--- config.mk ---
export PLATFORM = ihp-sg13g2
export DESIGN_NAME = dmem_sequencer
export DESIGN_NICKNAME = d
export VERILOG_FILES = /design/src/rtl/dmem_sequencer_pkg.sv /design/src/rtl/dmem_lane_align.sv /design/src/rtl/dmem_sequencer.sv
export SDC_FILE = /design/constraint.sdc
export NUM_CORES = 1
export LEC_CHECK = 0
export BUFFER_PORTS_ARGS = -buffer_cell sg13g2_buf_2
export CAP_MARGIN = 20
export CORE_AREA = 30 30 196 166
export DETAILED_ROUTE_END_ITERATION = 12
export DIE_AREA = 0 0 226 196
export PLACE_DENSITY = 0.89
export SLEW_MARGIN = 20
export SYNTH_ARGS = -nofsm -noshare
export SYNTH_HDL_FRONTEND = slang
export SYNTH_SLANG_ARGS = --single-unit
export TNS_END_PERCENT = 50
--- constraint.sdc ---
create_clock -name clk -period 3.6 [get_ports clk]
set_clock_uncertainty 0.05 [all_clocks]
set_input_delay 0.36 -clock clk [delete_from_list [all_inputs] [get_ports clk]]
set_output_delay 0.36 -clock clk [all_outputs]
set_load 0.005 [all_outputs]
--- src/rtl/dmem_sequencer_pkg.sv ---
// rtl/dmem_sequencer_pkg.sv - shared access-size codes, FSM encoding and lane-mask helper for dmem_sequencer
// Contents:
//   MEM_BYTE/MEM_HALF/MEM_WORD  mem_mode codes (2'b11 is illegal)
//   ST_*                        sequencer state encoding
//   dmem_req_t                  request fields latched in IDLE
//   lane_mask()                 8-bit byte mask over two consecutive words
package dmem_sequencer_pkg;

  localparam logic [1:0] MEM_BYTE = 2'b00;
  localparam logic [1:0] MEM_HALF = 2'b01;
  localparam logic [1:0] MEM_WORD = 2'b10;

  localparam logic [1:0] ST_IDLE  = 2'd0;
  localparam logic [1:0] ST_BEAT0 = 2'd1;
  localparam logic [1:0] ST_BEAT1 = 2'd2;
  localparam logic [1:0] ST_DONE  = 2'd3;

  typedef struct packed {
    logic       we;
    logic [1:0] mode;
    logic       uns;
    logic [1:0] off;
  } dmem_req_t;

  // Bits [3:0] are the lanes of the addressed word, bits [7:4] the lanes
  // that spill into the following word.
  function automatic logic [7:0] lane_mask(input logic [1:0] mode, input logic [1:0] off);
    logic [7:0] base;
    case (mode)
      MEM_BYTE: base = 8'h01;
      MEM_HALF: base = 8'h03;
      MEM_WORD: base = 8'h0F;
      default:  base = 8'h00;
    endcase
    return base << off;
  endfunction

endpackage

--- src/rtl/dmem_lane_align.sv ---
// rtl/dmem_lane_align.sv - combinational store lane rotation, byte-enable generation and load assembly
// Ports:
//   st_mode, st_off, st_data   incoming store request (size, byte offset, data in low bits)
//   st_lanes                   store data rotated onto its byte lanes
//   be_lo, be_hi               byte enables for the addressed word and the following word
//   ld_mode, ld_off, ld_uns    latched load request
//   ld_word_lo                 word holding the first byte of the load
//   ld_word_hi                 low three bytes of the following word (only used when split)
//   ld_data                    aligned and sign/zero-extended load result
module dmem_lane_align
  import dmem_sequencer_pkg::*;
(
  input  logic [1:0]  st_mode,
  input  logic [1:0]  st_off,
  input  logic [31:0] st_data,
  output logic [31:0] st_lanes,
  output logic [3:0]  be_lo,
  output logic [3:0]  be_hi,
  input  logic [1:0]  ld_mode,
  input  logic [1:0]  ld_off,
  input  logic        ld_uns,
  input  logic [31:0] ld_word_lo,
  input  logic [23:0] ld_word_hi,
  output logic [31:0] ld_data
);

  logic [7:0]  mask;
  logic [31:0] ld_raw;

  always_comb begin
    mask  = lane_mask(st_mode, st_off);
    be_lo = mask[3:0];
    be_hi = mask[7:4];

    // Rotate left by 8*offset so byte 0 of the store lands on lane 'offset'
    // and any overflow bytes wrap onto the low lanes of the next word.
    case (st_off)
      2'd0:    st_lanes = st_data;
      2'd1:    st_lanes = {st_data[23:0], st_data[31:24]};
      2'd2:    st_lanes = {st_data[15:0], st_data[31:16]};
      default: st_lanes = {st_data[7:0],  st_data[31:8]};
    endcase

    // Bytes offset..3 of the first word become result bytes 0..3-offset;
    // the next word supplies the remaining upper bytes.
    case (ld_off)
      2'd0:    ld_raw = ld_word_lo;
      2'd1:    ld_raw = {ld_word_hi[7:0],  ld_word_lo[31:8]};
      2'd2:    ld_raw = {ld_word_hi[15:0], ld_word_lo[31:16]};
      default: ld_raw = {ld_word_hi[23:0], ld_word_lo[31:24]};
    endcase

    case (ld_mode)
      MEM_BYTE: ld_data = ld_uns ? {24'h0, ld_raw[7:0]}  : {{24{ld_raw[7]}},  ld_raw[7:0]};
      MEM_HALF: ld_data = ld_uns ? {16'h0, ld_raw[15:0]} : {{16{ld_raw[15]}}, ld_raw[15:0]};
      default:  ld_data = ld_raw;
    endcase
  end

endmodule

--- src/rtl/dmem_sequencer.sv ---
// rtl/dmem_sequencer.sv - multi-cycle data-memory access sequencer between MEM stage and req/ack bus
// Optional feature macro: DMEM_MISALIGNED_SPLIT_EN (split line-crossing accesses into two beats;
// when undefined such accesses fault without bus activity and the BEAT1 state is absent).
// Parameters: TIMEOUT (cycles a beat may wait for bus_ack, 0 = no watchdog), CNT_W (watchdog width)
// Ports:
//   clk, rst                            clock, synchronous active-high reset
//   req_valid, req_we, mem_mode,
//   mem_unsigned, addr, wdata           MEM-stage request
//   stall                               hold the pipeline
//   rdata, fault                        result and fault pulse, valid in DONE
//   bus_req, bus_we, bus_addr,
//   bus_be, bus_wdata                   beat request, held until bus_ack
//   bus_ack, bus_rdata                  beat completion and read word
module dmem_sequencer
  import dmem_sequencer_pkg::*;
#(
  parameter int TIMEOUT = 256,
  parameter int CNT_W   = 9
) (
  input  logic        clk,
  input  logic        rst,
  input  logic        req_valid,
  input  logic        req_we,
  input  logic [1:0]  mem_mode,
  input  logic        mem_unsigned,
  input  logic [31:0] addr,
  input  logic [31:0] wdata,
  output logic        stall,
  output logic [31:0] rdata,
  output logic        fault,
  output logic        bus_req,
  output logic        bus_we,
  output logic [31:0] bus_addr,
  output logic [3:0]  bus_be,
  output logic [31:0] bus_wdata,
  input  logic        bus_ack,
  input  logic [31:0] bus_rdata
);

  localparam logic [CNT_W-1:0] WD_LAST = CNT_W'(TIMEOUT - 1);
  localparam logic [CNT_W-1:0] WD_ONE  = {{(CNT_W-1){1'b0}}, 1'b1};

  logic [1:0]       state;
  dmem_req_t        cur;
  logic [CNT_W-1:0] wd_cnt;
  logic [31:0]      st_lanes;
  logic [31:0]      ld_data;
  logic [31:0]      ld_lo;
  logic [3:0]       be_lo;
  logic [3:0]       be_hi;
  logic             wd_hit;
  logic             reject;

`ifdef DMEM_MISALIGNED_SPLIT_EN
  logic             split_q;
  logic [3:0]       be_hi_q;
  logic [31:0]      beat0_word;
`endif

  dmem_lane_align u_align (
    .st_mode    (mem_mode),
    .st_off     (addr[1:0]),
    .st_data    (wdata),
    .st_lanes   (st_lanes),
    .be_lo      (be_lo),
    .be_hi      (be_hi),
    .ld_mode    (cur.mode),
    .ld_off     (cur.off),
    .ld_uns     (cur.uns),
    .ld_word_lo (ld_lo),
    .ld_word_hi (bus_rdata[23:0]),
    .ld_data    (ld_data)
  );

  always_comb begin
    // The beat that just completed is on bus_rdata; for a split load the
    // first word was parked in beat0_word.
`ifdef DMEM_MISALIGNED_SPLIT_EN
    ld_lo  = (state == ST_BEAT1) ? beat0_word : bus_rdata;
    reject = (mem_mode == 2'b11);
`else
    ld_lo  = bus_rdata;
    reject = (mem_mode == 2'b11) || (be_hi != 4'b0000);
`endif
    // The watchdog fires on the cycle the counter would reach TIMEOUT, so
    // bus_req is seen high for exactly TIMEOUT cycles.
    wd_hit = (TIMEOUT != 0) && (wd_cnt == WD_LAST);
  end

  always_comb begin
    stall = 1'b0;
    case (state)
      ST_IDLE:  stall = req_valid;
      ST_BEAT0: stall = 1'b1;
`ifdef DMEM_MISALIGNED_SPLIT_EN
      ST_BEAT1: stall = 1'b1;
`endif
      default:  stall = 1'b0;
    endcase
  end

  always_ff @(posedge clk) begin
    if (rst) begin
      state     <= ST_IDLE;
      cur       <= '0;
      wd_cnt    <= '0;
      fault     <= 1'b0;
      rdata     <= '0;
      bus_req   <= 1'b0;
      bus_we    <= 1'b0;
      bus_addr  <= '0;
      bus_be    <= '0;
      bus_wdata <= '0;
`ifdef DMEM_MISALIGNED_SPLIT_EN
      split_q    <= 1'b0;
      be_hi_q    <= '0;
      beat0_word <= '0;
`endif
    end else begin
      fault <= 1'b0;
      case (state)
        ST_IDLE: begin
          rdata <= '0;
          if (req_valid) begin
            cur <= '{we: req_we, mode: mem_mode, uns: mem_unsigned, off: addr[1:0]};
            if (reject) begin
              state <= ST_DONE;
              fault <= 1'b1;
            end else begin
              state     <= ST_BEAT0;
              wd_cnt    <= '0;
              bus_req   <= 1'b1;
              bus_we    <= req_we;
              bus_addr  <= {addr[31:2], 2'b00};
              bus_be    <= be_lo;
              bus_wdata <= st_lanes;
`ifdef DMEM_MISALIGNED_SPLIT_EN
              split_q   <= (be_hi != 4'b0000);
              be_hi_q   <= be_hi;
`endif
            end
          end
        end

        ST_BEAT0
`ifdef DMEM_MISALIGNED_SPLIT_EN
        , ST_BEAT1
`endif
        : begin
          if (bus_ack) begin
`ifdef DMEM_MISALIGNED_SPLIT_EN
            if (state == ST_BEAT0 && split_q) begin
              // Second beat reuses the rotated data; only the lanes change.
              beat0_word <= bus_rdata;
              state      <= ST_BEAT1;
              wd_cnt     <= '0;
              bus_addr   <= bus_addr + 32'd4;
              bus_be     <= be_hi_q;
            end else begin
              state   <= ST_DONE;
              bus_req <= 1'b0;
              bus_we  <= 1'b0;
              rdata   <= cur.we ? 32'h0 : ld_data;
            end
`else
            state   <= ST_DONE;
            bus_req <= 1'b0;
            bus_we  <= 1'b0;
            rdata   <= cur.we ? 32'h0 : ld_data;
`endif
          end else if (wd_hit) begin
            state   <= ST_DONE;
            bus_req <= 1'b0;
            bus_we  <= 1'b0;
            fault   <= 1'b1;
            rdata   <= '0;
          end else begin
            wd_cnt <= wd_cnt + WD_ONE;
          end
        end

        ST_DONE: begin
          // Any req_valid seen here belongs to the access now retiring.
          state <= ST_IDLE;
          rdata <= '0;
        end

        default: state <= ST_IDLE;
      endcase
    end
  end

endmodule

==> After elaboration in Yosys (flattened, before gate mapping) <==
Cells that the tools add are included.
{ "classes": {"addsub": 1, "n_eq_ne": 16, "shifts": 1, "muxes": 34, "bitwise": 1, "n_reduce_logical": 16} }
{ "op_table": {"columns": ["cell", "n"], "rows": [
  ["32-bit case mux with 3 select lines", 2],
  ["32-bit 2-to-1 mux", 5],
  ["32-bit case mux with 2 select lines", 2],
  ["9-bit 2-to-1 mux", 4],
  ["9-bit case mux with 2 select lines", 1],
  ["4-bit case mux with 3 select lines", 1],
  ["2-bit by 1-bit == test with 1-bit output (second input constant)", 5],
  ["2-bit == test (second input constant)", 5],
  ["2-bit logical NOT", 5],
  ["1-bit 2-to-1 mux", 10],
  ["9-bit by 1-bit adder with 9-bit output (second input constant)", 1],
  ["9-bit by 8-bit == test with 1-bit output (second input constant)", 1],
  ["2-bit 2-to-1 mux", 4],
  ["2-bit inequality test (second input constant)", 4],
  ["1-bit case mux with 2 select lines", 4],
  ["4-bit by 2-bit left shift with 8-bit output", 1],
  ["2-bit AND reduction", 3],
  ["5-bit AND reduction", 1],
  ["2-bit case mux with 2 select lines", 1],
  ["4-bit AND reduction", 1],
  ["2-bit nonzero test", 2],
  ["4-bit nonzero test", 1],
  ["3-bit inequality test (second input constant)", 1],
  ["3-bit AND reduction", 1],
  ["3 further kinds", 3]
]} }
{ "totals": {"regBits": 118, "inputBits": 104, "out_inout_bits": 104, "wordCells": 82} }

==> Logic depth before layout (Yosys ltp) <==
Gate-level depths: netlist (run 1).
{ "logic_depth": {"word_depth": 8, "depth_mapped": 10, "mapped_depth_nobuf": 5} }

==> Modules after synthesis <==
From an unflattened synthesis (run 1), not the netlist that was laid out.
{ "hier_totals": {"cells_unflattened": 731, "hier_area_um2": 12642.7} }
{ "modules_own_cells": {"columns": ["module", "instances", "cells_each", "area_each_um2", "seq_area_each_um2"], "rows": [
  ["dmem_sequencer", 1, 548, 9229.8, 5780.7],
  ["dmem_lane_align", 1, 183, 3412.9, 0.0]
]} }

==> Worst setup path after synthesis (run 1) <==
OpenSTA, ideal clock, no wires.
{ "synth_timing": {"path_type": "in2reg", "from": "input port addr[0]", "to": "register bus_wdata[15]", "setup_time_ps": 127, "t_arrival_ps": 1178, "setup_slack_ps": 2245, "stages": 10, "n_path_buf": 5, "cell_sequence": "buf_16 > a21o_1 > a22oi_1 > buf_4 > and2_1 > buf_8 > buf_16 > buf_16 > nand2_2 > a21oi_2"} }
{ "synth_via": {"elab_chain_len": 5, "word_cells_on_any_way": 9, "classes_between": "eq/ne (2); shift (1); mux (1); bitwise (1); reduce/logical (4)"} }
{ "synth_rtl": {"columns": ["element", "line", "rtl"], "rows": [
  ["start: declaration", "dmem_sequencer.sv:26", "input logic [31:0] addr,"],
  ["4-bit by 2-bit left shift with 8-bit output", "dmem_sequencer_pkg.sv:35", "return base << off;"],
  ["4-bit nonzero test", "dmem_sequencer.sv:83", "reject = (mem_mode == 2'b11) || (be_hi != 4'b0000);"],
  ["1-bit logical OR", "dmem_sequencer.sv:83", null],
  ["1-bit NOT (no line)", null, null],
  ["3-bit AND reduction (no line)", null, null],
  ["end signal: assignment", "dmem_sequencer.sv:136", "bus_wdata <= st_lanes;"],
  ["end: declaration", "dmem_sequencer.sv:35", "output logic [31:0] bus_wdata,"]
]} }
Parallel ways exist; a longest one is shown, timed or not.
A chain may end at the register's enable or synchronous reset.

==> Final worst setup path (run 1) <==
{ "layout_timing": {"from": "register state[1]", "to": "register bus_be[1]"} }
{ "layout_via": {"elab_chain_len": 2} }
{ "layout_rtl": {"columns": ["element", "line", "rtl"], "rows": [
  ["start: declaration", "dmem_sequencer.sv:43", "logic [1:0] state;"],
  ["start signal: assignment", "dmem_sequencer.sv:104", "state <= ST_IDLE;"],
  ["start signal: assignment", "dmem_sequencer.sv:127", "state <= ST_DONE;"],
  ["start signal: assignment", "dmem_sequencer.sv:130", "state <= ST_BEAT0;"],
  ["2-bit logical NOT", "dmem_sequencer.sv:121", "case (state)"],
  ["3-bit AND reduction (no line)", null, null],
  ["end signal: assignment", "dmem_sequencer.sv:135", "bus_be <= be_lo;"],
  ["end: declaration", "dmem_sequencer.sv:34", "output logic [3:0] bus_be,"]
]} }
No other way between the ends.

==> results.cfg, run 1 <==
[run_status]
run_status = finished with violations
violations = max-fanout violations

[sta]
fin_crit_ps = 1878
max_slew_margin_pct = 81.19
report.final.hold_viol_count = 0
rsz0062_at_grt = false
drv_fanout = 1
tightest_slew_ps = 471.7
setup_tns_ps = 0
whs_ps = 95.82
maxSlewViolCount = 0
setup_violations = 0
layout_setup_ws_ps = 1722
finalCritPeriodShare_pct = 52.15
fmax_mhz = 532.6

[layout]
areaGrowthSynthToFinish_pct = 30.40
diodes = 0
drive_above_1_share_pct = 27.79
final_common_cell = buf_2
finalNetCount = 1172
most-common-layout-cells = 205 x buf_2, 173 x nand2_1, 118 x dfrbpq_1, 118 x tiehi, 94 x a21oi_1

[setup_path]
cpPeakStageDelay_ps = 410
crit_type = register to register
crit_family = simple AND/OR/NAND/NOR gates
worst_ep_required_time_ps = 3770
worstSetupStartpointType = register
cp_cell_sequence = nor3_1, and2_1, buf_1, buf_1, buf_1, nand3b_1, a21oi_1
worstPathMaxFanout = 8
cpMaxStageDelayCell = nor3_1
cp_num_buf_inv = 3
cp_common_cell = buf_1
cp.arrival_ps = 2050
crit_path_end_kind = register

[clock_tree]
numClockSinks = 118
hold_buffers = 0
clock-root-buffer = buf_8
cts.htree.levels = 5
clk_path_buf_depth = 3
tritoncts = done
cts-resized-gates = 0
cts_inserted_buffers = 49
clock_latency_ps = 360
clkTransAtPathRegs_ps = 20
cts_setup_buffers = 0

[floorplan]
die_w_um = 226
ios = 208
core-area_sq_mm = 0.02191
n_tap_cell = 0
dieHeight_um = 196
num_rows = 35
dieArea_sq_mm = 0.04430
start_util_pct = 58.15

[routing]
wl_metal2_mm = 17.34
drt-total-wl_mm = 32.26
viasPerCell = 5.743
final_antenna_net_count = 0
route.metal3.wl_mm = 13.69
metal4_length_mm = 1.113
initialDrtViolationCount = 416
drc_errors = 0
num_vias = 6180
drt_first_pass_iters = 4
post_drt_wl_per_cell_um = 29.98

[pwr]
leakage_nw = 458.6
intPower_w = 0.003355
combPwrFrac_pct = 9.5
p_seq_share_pct = 45.6
irDropWorstVdd_mv = 5.204
clockPowerShare_pct = 44.9
sw_frac_of_total_pct = 18.25
power-per-cell-area_mw_per_mm2 = 247.1
report.power.total_w = 0.004105
p_switching_w = 0.0007490

[hold_path]
min_path_type = primary input to register

[synthesis]
synth_area_sq_mm = 0.01274
syn_inst = 691
synth_cell_types = 37
yosys_warnings = 1
ys_ff_latch = 118
synthFlopType = dfrbpq_1
yosysSeqAreaShare_pct = 45.37
syn-mean-instance-area_sq_um = 18.44

[global_routing]
grt_max_degree = 17
globalRouteOverflowTotal = 0
grt_pass1_vias = 6414
grt.total_usage_pct = 9.563
grt_pass1_wl_mm = 47.57
antenna_found_initial = 0

[job]
maxCapViolCount = 0

[placed_design]
portBuffers = 205
preCtsSetupSlack_ps = 1557
gp_congestion = 0.5969
hpwl_mm = 25.78
-- flip-flops by register name (all words and copies together), names as in the netlist --
register	count
bus_wdata	32
bus_we	1
wd_cnt	9
bus_be	4
bus_req	1
rdata	32
state	2
cur	6
fault	1
bus_addr	30
-- cell type report --
| cell class | instances | area, sq um |
|---|---|---|
| Fill cell | 910 | 5294 |
| Inverter | 9 | 48.99 |
| Sequential cell | 118 | 5781 |
| Clock buffer | 49 | 1504 |
| Timing Repair Buffer | 274 | 2361 |
| Clock inverter | 10 | 54.43 |
| Multi-Input combinational cell | 496 | 5995 |
| Tie cell | 120 | 870.9 |
-- kinds of logic (layout without fill, tap and decap cells) --
| kind of cell | Yosys count | count (layout) | synth area share, % |
|---|---|---|---|
| compound gates | 145 | 145 | 11.78 |
| buf+inv | 75 | 342 | 7.462 |
| flops | 118 | 118 | 45.37 |
| simple gates | 256 | 256 | 16.58 |
| other cells | 2 | 120 | 0.1139 |
| mux | 95 | 95 | 18.70 |
-- per-layer routing --
| metal | track usage (%) | part of all wire, % | up-vias |
|---|---|---|---|
| Metal2 | 24.43 | 54 | 2832 |
| Metal4 | 0.07829 | 3.4 | 8 |
| Metal3 | 14.77 | 42 | 177 |
| Metal1 | - | - | 3163 |
| Metal5 | 0 | 0.36 | - |
-- through the flow --
stage / utilization (%) / std cells / area [sq um]
6_report: 75.83 / 1076 / 16610
3_5_place_dp: 68.72 / 1017 / 15060
3_3_place_gp: 68.72 / 1017 / 15060
4_1_cts: 75.83 / 1076 / 16610
5_1_grt: 75.83 / 1076 / 16610
2_1_floorplan: - / 809 / 13600
-- synth_stat cells, drive strengths merged, types with 3 or more instances --
library cell	number	area, sq um
dfrbpq	118	5781
nor2	11	83.46
nand3b	4	50.80
a22oi	3	32.55
mux4	33	1257
a21o	18	228.6
mux2	62	1125
nor3	12	116.1
and2	5	45.36
o21ai	9	81.65
nor2b	3	30.84
nand2	194	1484
nor4	3	32.66
inv	9	48.99
buf	66	901.8
or3	6	76.20
a21oi	114	1143
nand2b	8	78.02
-- worst paths after layout --
path | startpoint | to | slack [ps] | depth (start not counted)
worst max-delay path | state[1] | bus_be[1] | 1720 | 7
worst max register to register | state[1] | bus_be[1] | 1720 | 7
worst min register to register | rdata[16] | rdata[16] | 230 | 2
worst min-delay path | rst | cur[5] | 100 | 2
-- worst register-to-register path, stage delays in order (launching register included) --
cell and delay, ps:
dfrbpq_1 210, nor3_1 410, and2_1 260, buf_1 230, buf_1 180, buf_1 190, nand3b_1 120, a21oi_1 100
-- power by group through the flow --
stage               registers [W]  logic (W)  clock network, W
floorplan                 0.00188   0.000269                 0
global placement          0.00188   0.000372                 0
detailed placement        0.00188   0.000379                 0
CTS                       0.00187   0.000385           0.00185
global route              0.00187   0.000425           0.00192
finish                    0.00187   0.000391           0.00184
No activity file was read; power rests on OpenSTA's default activity.
==> inputs of run 2 (changes only) <==
Settings changed: ABC_AREA set to 1, CORE_AREA 30 30 196 166 to 30 30 199 168, DIE_AREA 0 0 226 196 to 0 0 229 198, PLACE_DENSITY 0.89 to 0.83.
Clock period 3.6 ns to 2 ns, I/O delays scaled along.
==> run 2 against run 1 <==
Net effect: the run still ends with max-fanout violations unresolved; largest cell class is now flip-flops and latches; clock-buffer cell count is the same; cell area grew 2.3%; critical path type unchanged; first-iteration DRC count grew 120%; area after synthesis shrank 5.3%; via count grew 20%; clock power grew 82%; synthesized cell count grew 16%.
==> results.cfg, run 2 <==
[clock_tree]
cts_inserted_buffers = 49
clock_latency_ps = 360
tritoncts = done
clkTransAtPathRegs_ps = 30
cts-resized-gates = 0
cts.htree.levels = 5
clock-root-buffer = buf_8
clk_path_buf_depth = 3
cts_setup_buffers = 0
numClockSinks = 118
hold_buffers = 32

[sta]
rsz0062_at_grt = false
setup_tns_ps = 0
max_slew_margin_pct = 85.02
maxSlewViolCount = 0
fmax_mhz = 626.2
setup_violations = 0
whs_ps = 17.12
finalCritPeriodShare_pct = 79.85
tightest_slew_ps = 375.5
report.final.hold_viol_count = 0
drv_fanout = 1
fin_crit_ps = 1597

[floorplan]
n_tap_cell = 0
die_w_um = 229
dieHeight_um = 198
start_util_pct = 52.60
ios = 208
num_rows = 36
dieArea_sq_mm = 0.04534
core-area_sq_mm = 0.02293

[layout]
drive_above_1_share_pct = 26.46
final_common_cell = buf_2
most-common-layout-cells = 206 x buf_2, 134 x a21oi_1, 129 x a22oi_1
areaGrowthSynthToFinish_pct = 40.91
diodes = 0
design_area_sq_mm = 0.01699
finalNetCount = 1343
top_regs = bus_wdata: 32 flops, rdata: 32 flops, bus_addr: 30 flops

[pwr]
power-per-cell-area_mw_per_mm2 = 450.0
irDropWorstVdd_mv = 8.926
leakage_nw = 487.6

[routing]
drt-total-wl_mm = 35.39
viasPerCell = 5.933
post_drt_wl_per_cell_um = 28.38
initialDrtViolationCount = 934
drc_errors = 0
drt_first_pass_iters = 5
num_vias = 7398
final_antenna_net_count = 0

[setup_path]
worstPathMaxFanout = 8
r2r_cells = 10
cp.arrival_ps = 1780
worstSetupStartpointType = register
worst_ep_required_time_ps = 2180
crit_type = register to register
crit_path_end_kind = register

[synthesis]
synth_cell_types = 25
yosys.area_share.simple_pct = 14.78
synthMuxAreaShare_pct = 0
ys_ff_latch = 118
synthFlopType = dfrbpq_1
yosysMostFrequentCell = a21oi_1
syn_inst = 804
syn-mean-instance-area_sq_um = 15.00
synth_top_cell_area_share_pct = 47.95
synth_largest_area_cell = dfrbpq_1
yosysSeqAreaShare_pct = 47.95
synth_commonest_cells = 134 x a21oi_1, 129 x a22oi_1, 118 x dfrbpq_1
synth_comb_area_leader = compound AO/OA/AOI/OAI gates
synth_area_sq_mm = 0.01206
synth_compound_area_share_pct = 29.94
synthTopCellsByArea = dfrbpq_1 48%, a22oi_1 12%, a21oi_1 10%
synthXorXnorAreaFrac_pct = 0
yosys_warnings = 1

[placed_design]
hpwl_mm = 26.98
place_area_sq_mm = 0.01491
gp_congestion = 0.6014
portBuffers = 205

[global_routing]
antenna_found_initial = 0
globalRouteOverflowTotal = 0
grt.total_usage_pct = 10.21
grt_pass1_wl_mm = 52.29
grt_max_degree = 17
grt_pass1_vias = 7339

[run_status]
run_status = finished with violations
violations = max-fanout violations

[hold_path]
hold_depth = 3
min_path_type = primary input to register

[job]
maxCapViolCount = 0
run 2: power by group:
group	switching, W	internal, W	total (W)
Combinational	0.000542	0.000334	0.000876
Sequential	0.0000548	0.00337	0.00343
Clock	0.000960	0.00238	0.00334
Total	0.00156	0.00609	0.00765
run 2: cell type report:
type	instances	area, sq um
tie	120	870.9
inverter	60	335.7
clock inverter	10	54.43
clock buffer	49	1504
timing repair buffer	329	3052
fill	1074	5933
sequential	118	5781
multi-input combinational	561	5396
run 2: critical path, stage by stage (launching register included):
cell,delay (ps)
dfrbpq_1,210
nand2_1,90
inv_1,100
buf_1,170
buf_1,170
buf_1,180
a22oi_1,90
a21oi_1,140
nand2b_1,110
nand2_1,70
a21oi_2,70
run 2: per-layer routing:
layer	global-route usage (%)	wire length, um	up-vias
Metal4	0.5407	1861	8
Metal3	15.99	15330	336
Metal1	-	-	3692
Metal5	0	26	-
Metal2	25.32	18180	3362
run 2: final timing paths:
path | slack, ps | from | end
worst max-delay path | 400 | cur[1] | rdata[26]
worst min-delay path | 20 | mem_mode[0] | cur[3]
worst max register to register | 400 | cur[1] | rdata[26]
worst min register to register | 250 | rdata[10] | rdata[10]
run 2: logic make-up (layout without fill, tap and decap cells):
kind of cell | after synthesis | count (layout)
compound gates | 348 | 348
simple gates | 213 | 213
buf+inv | 123 | 448
flops | 118 | 118
other cells | 2 | 120
run 2: through the flow:
step | utilization, % | instances | total power [W] | worst slack, ps
detailed placement | 65.04 | 1156 | 0.004254 | 416.3
floorplan | - | 922 | 0.003921 | 774.1
CTS | 74.12 | 1247 | 0.007633 | 451.2
global placement | 65.04 | 1156 | 0.004237 | 478.3
global route | 74.12 | 1247 | 0.007883 | 256.9
finish | 74.12 | 1247 | 0.007647 | 402.9
==> inputs of run 3 (changes only) <==
Settings changed: CORE_AREA 30 30 199 168 to 30 30 209 176, DIE_AREA 0 0 229 198 to 0 0 239 206, PLACE_DENSITY 0.83 to 0.78.
Clock period 2 ns to 1.3 ns, I/O delays scaled along.
==> run 3 against run 2 <==
Net effect: the run still ends with max-fanout violations unresolved; non-clock buffer count increased by 50; global-route usage decreased by 0.82 points; final cell count rose by 4.0%; sequential share of layout area down 1.6 points; flip-flop and latch count stayed put; power grew 56%; cell area up 5.1%; routed wire length increased by 2.6%; clock-buffer cell count unchanged; die area grew 8.6%; fmax rose by 25%; via count increased by 3.7%.
==> results.cfg, run 3 (synthesis gave the netlist of run 2 again) <==
[run_status]
run_status = finished with violations
violations = max-fanout violations

[sta]
setup_tns_ps = 0
max_slew_margin_pct = 87.15
whs_ps = 35.79
fmax_mhz = 782.7
finalCritPeriodShare_pct = 98.28
maxSlewViolCount = 0
fin_crit_ps = 1278
tightest_slew_ps = 322.2
setup_violations = 0
rsz0062_at_grt = true
report.final.hold_viol_count = 0
drv_fanout = 1

[layout]
most-common-layout-cells = 234 x buf_2, 130 x a21oi_1, 129 x a22oi_1
final_cell_count_no_fill = 1297
areaGrowthSynthToFinish_pct = 48.13
drive_above_1_share_pct = 30.76
final_common_cell = buf_2
multi_input_area_sq_mm = 0.005449
design_area_sq_mm = 0.01786
top_regs = bus_wdata: 32 flops, rdata: 32 flops, bus_addr: 30 flops
nFillCells = 1243
diodes = 0
register_area_sq_mm = 0.005786
finalNetCount = 1393

[pwr]
intPower_w = 0.009538
p_switching_w = 0.002409
combPwrFrac_pct = 13.0
power-per-cell-area_mw_per_mm2 = 668.8
clockPowerShare_pct = 42.8
sw_frac_of_total_pct = 20.16
leakage_nw = 623.3
report.power.total_w = 0.01195
irDropWorstVdd_mv = 17.27
p_seq_share_pct = 44.2

[setup_path]
worstPathMaxFanout = 6
cp.arrival_ps = 1460
crit_path_end_kind = register
crit_type = register to register
worst_ep_required_time_ps = 1480
worstSetupStartpointType = register

[routing]
num_vias = 7674
post_drt_wl_per_cell_um = 28.00
metal4_length_mm = 2.267
drt-total-wl_mm = 36.32
drt_first_pass_iters = 5
wl_metal2_mm = 18.35
viasPerCell = 5.917
initialDrtViolationCount = 792
route.metal3.wl_mm = 15.60
drc_errors = 0
final_antenna_net_count = 0

[hold_path]
min_path_type = primary input to register

[clock_tree]
numClockSinks = 118
clkTransAtPathRegs_ps = 30
clock_latency_ps = 370
tritoncts = done
clk_path_buf_depth = 3
cts.htree.levels = 5
clock-root-buffer = buf_8
cts_inserted_buffers = 49

[placed_design]
portBuffers = 205
dp_cells = 1193
place_area_sq_mm = 0.01536
gp_congestion = 0.6035
hpwl_mm = 27.49

[floorplan]
ios = 208
n_tap_cell = 0
start_util_pct = 47.02
core-area_sq_mm = 0.02565
num_rows = 38
dieArea_sq_mm = 0.04923
dieHeight_um = 206
die_w_um = 239

[global_routing]
grt_max_degree = 17
grt.total_usage_pct = 9.389
globalRouteOverflowTotal = 0
grt_pass1_wl_mm = 52.80
grt_pass1_vias = 7535
antenna_found_initial = 0

[job]
maxCapViolCount = 0
## run 3: cell count changes in the layout (fill, tap and decap cells not counted), sizes merged
cell,before,now
buf,346,390
dlygate4sd3,32,37
dlygate4sd2,0,1
## run 3: power by group through the flow
stage | combinational (W) | sequential [W] | clock (W)
after CTS | 0.00142 | 0.00527 | 0.00515
after global routing | 0.00169 | 0.00529 | 0.00534
after floorplan | 0.000739 | 0.00529 | 0
after detailed placement | 0.00133 | 0.00531 | 0
final | 0.00156 | 0.00528 | 0.00511
after global placement | 0.00130 | 0.00530 | 0
## run 3: repair_timing
item	in CTS	in global routing
setup buffers	3	6
endpoints found under the hold margin	38	0
setup endpoints to repair	19	90
gates resized for setup	8	49
pin swaps	1	4
hold buffers	38	0
## run 3: worst paths after layout
kind	slack, ps	to	depth (start not counted)	startpoint
max	20	wd_cnt[6]	10	wd_cnt[1]
min reg2reg	240	cur[5]	2	cur[5]
max reg2reg	20	wd_cnt[6]	10	wd_cnt[1]
min	40	bus_wdata[10]	5	wdata[10]
## run 3: stage by stage
step	utilization [%]	worst slack (ps)
2_1_floorplan	-	74.12
3_3_place_gp	59.88	-6.826
3_5_place_dp	59.88	-51.57
4_1_cts	68.53	-5.370
5_1_grt	69.65	-64.50
6_report	69.65	22.42
## run 3: cell type report
cell class | instances | area share, %
sequential | 118 | 32.39
multi-input combinational | 561 | 30.50
timing repair buffer | 379 | 21.57
clock buffer | 49 | 8.420
tie | 120 | 4.875
inverter | 60 | 1.940
clock inverter | 10 | 0.3047
## run 3: per-layer routing
metal | share of wire (%) | GRT usage (%)
Metal5 | 0.30 | 0
Metal3 | 43 | 14.65
Metal2 | 51 | 23.50
Metal4 | 6.2 | 0.4894
## run 3: critical path, cell delays in order, from the launching register on
cell and delay (ps):
dfrbpq_1 180, nand2_2 60, nor3_2 80, nand3_1 140, nor2b_2 90, buf_2 100, nand4_1 130, buf_1 110
nand2_2 80, nand2_1 60, a21oi_1 70
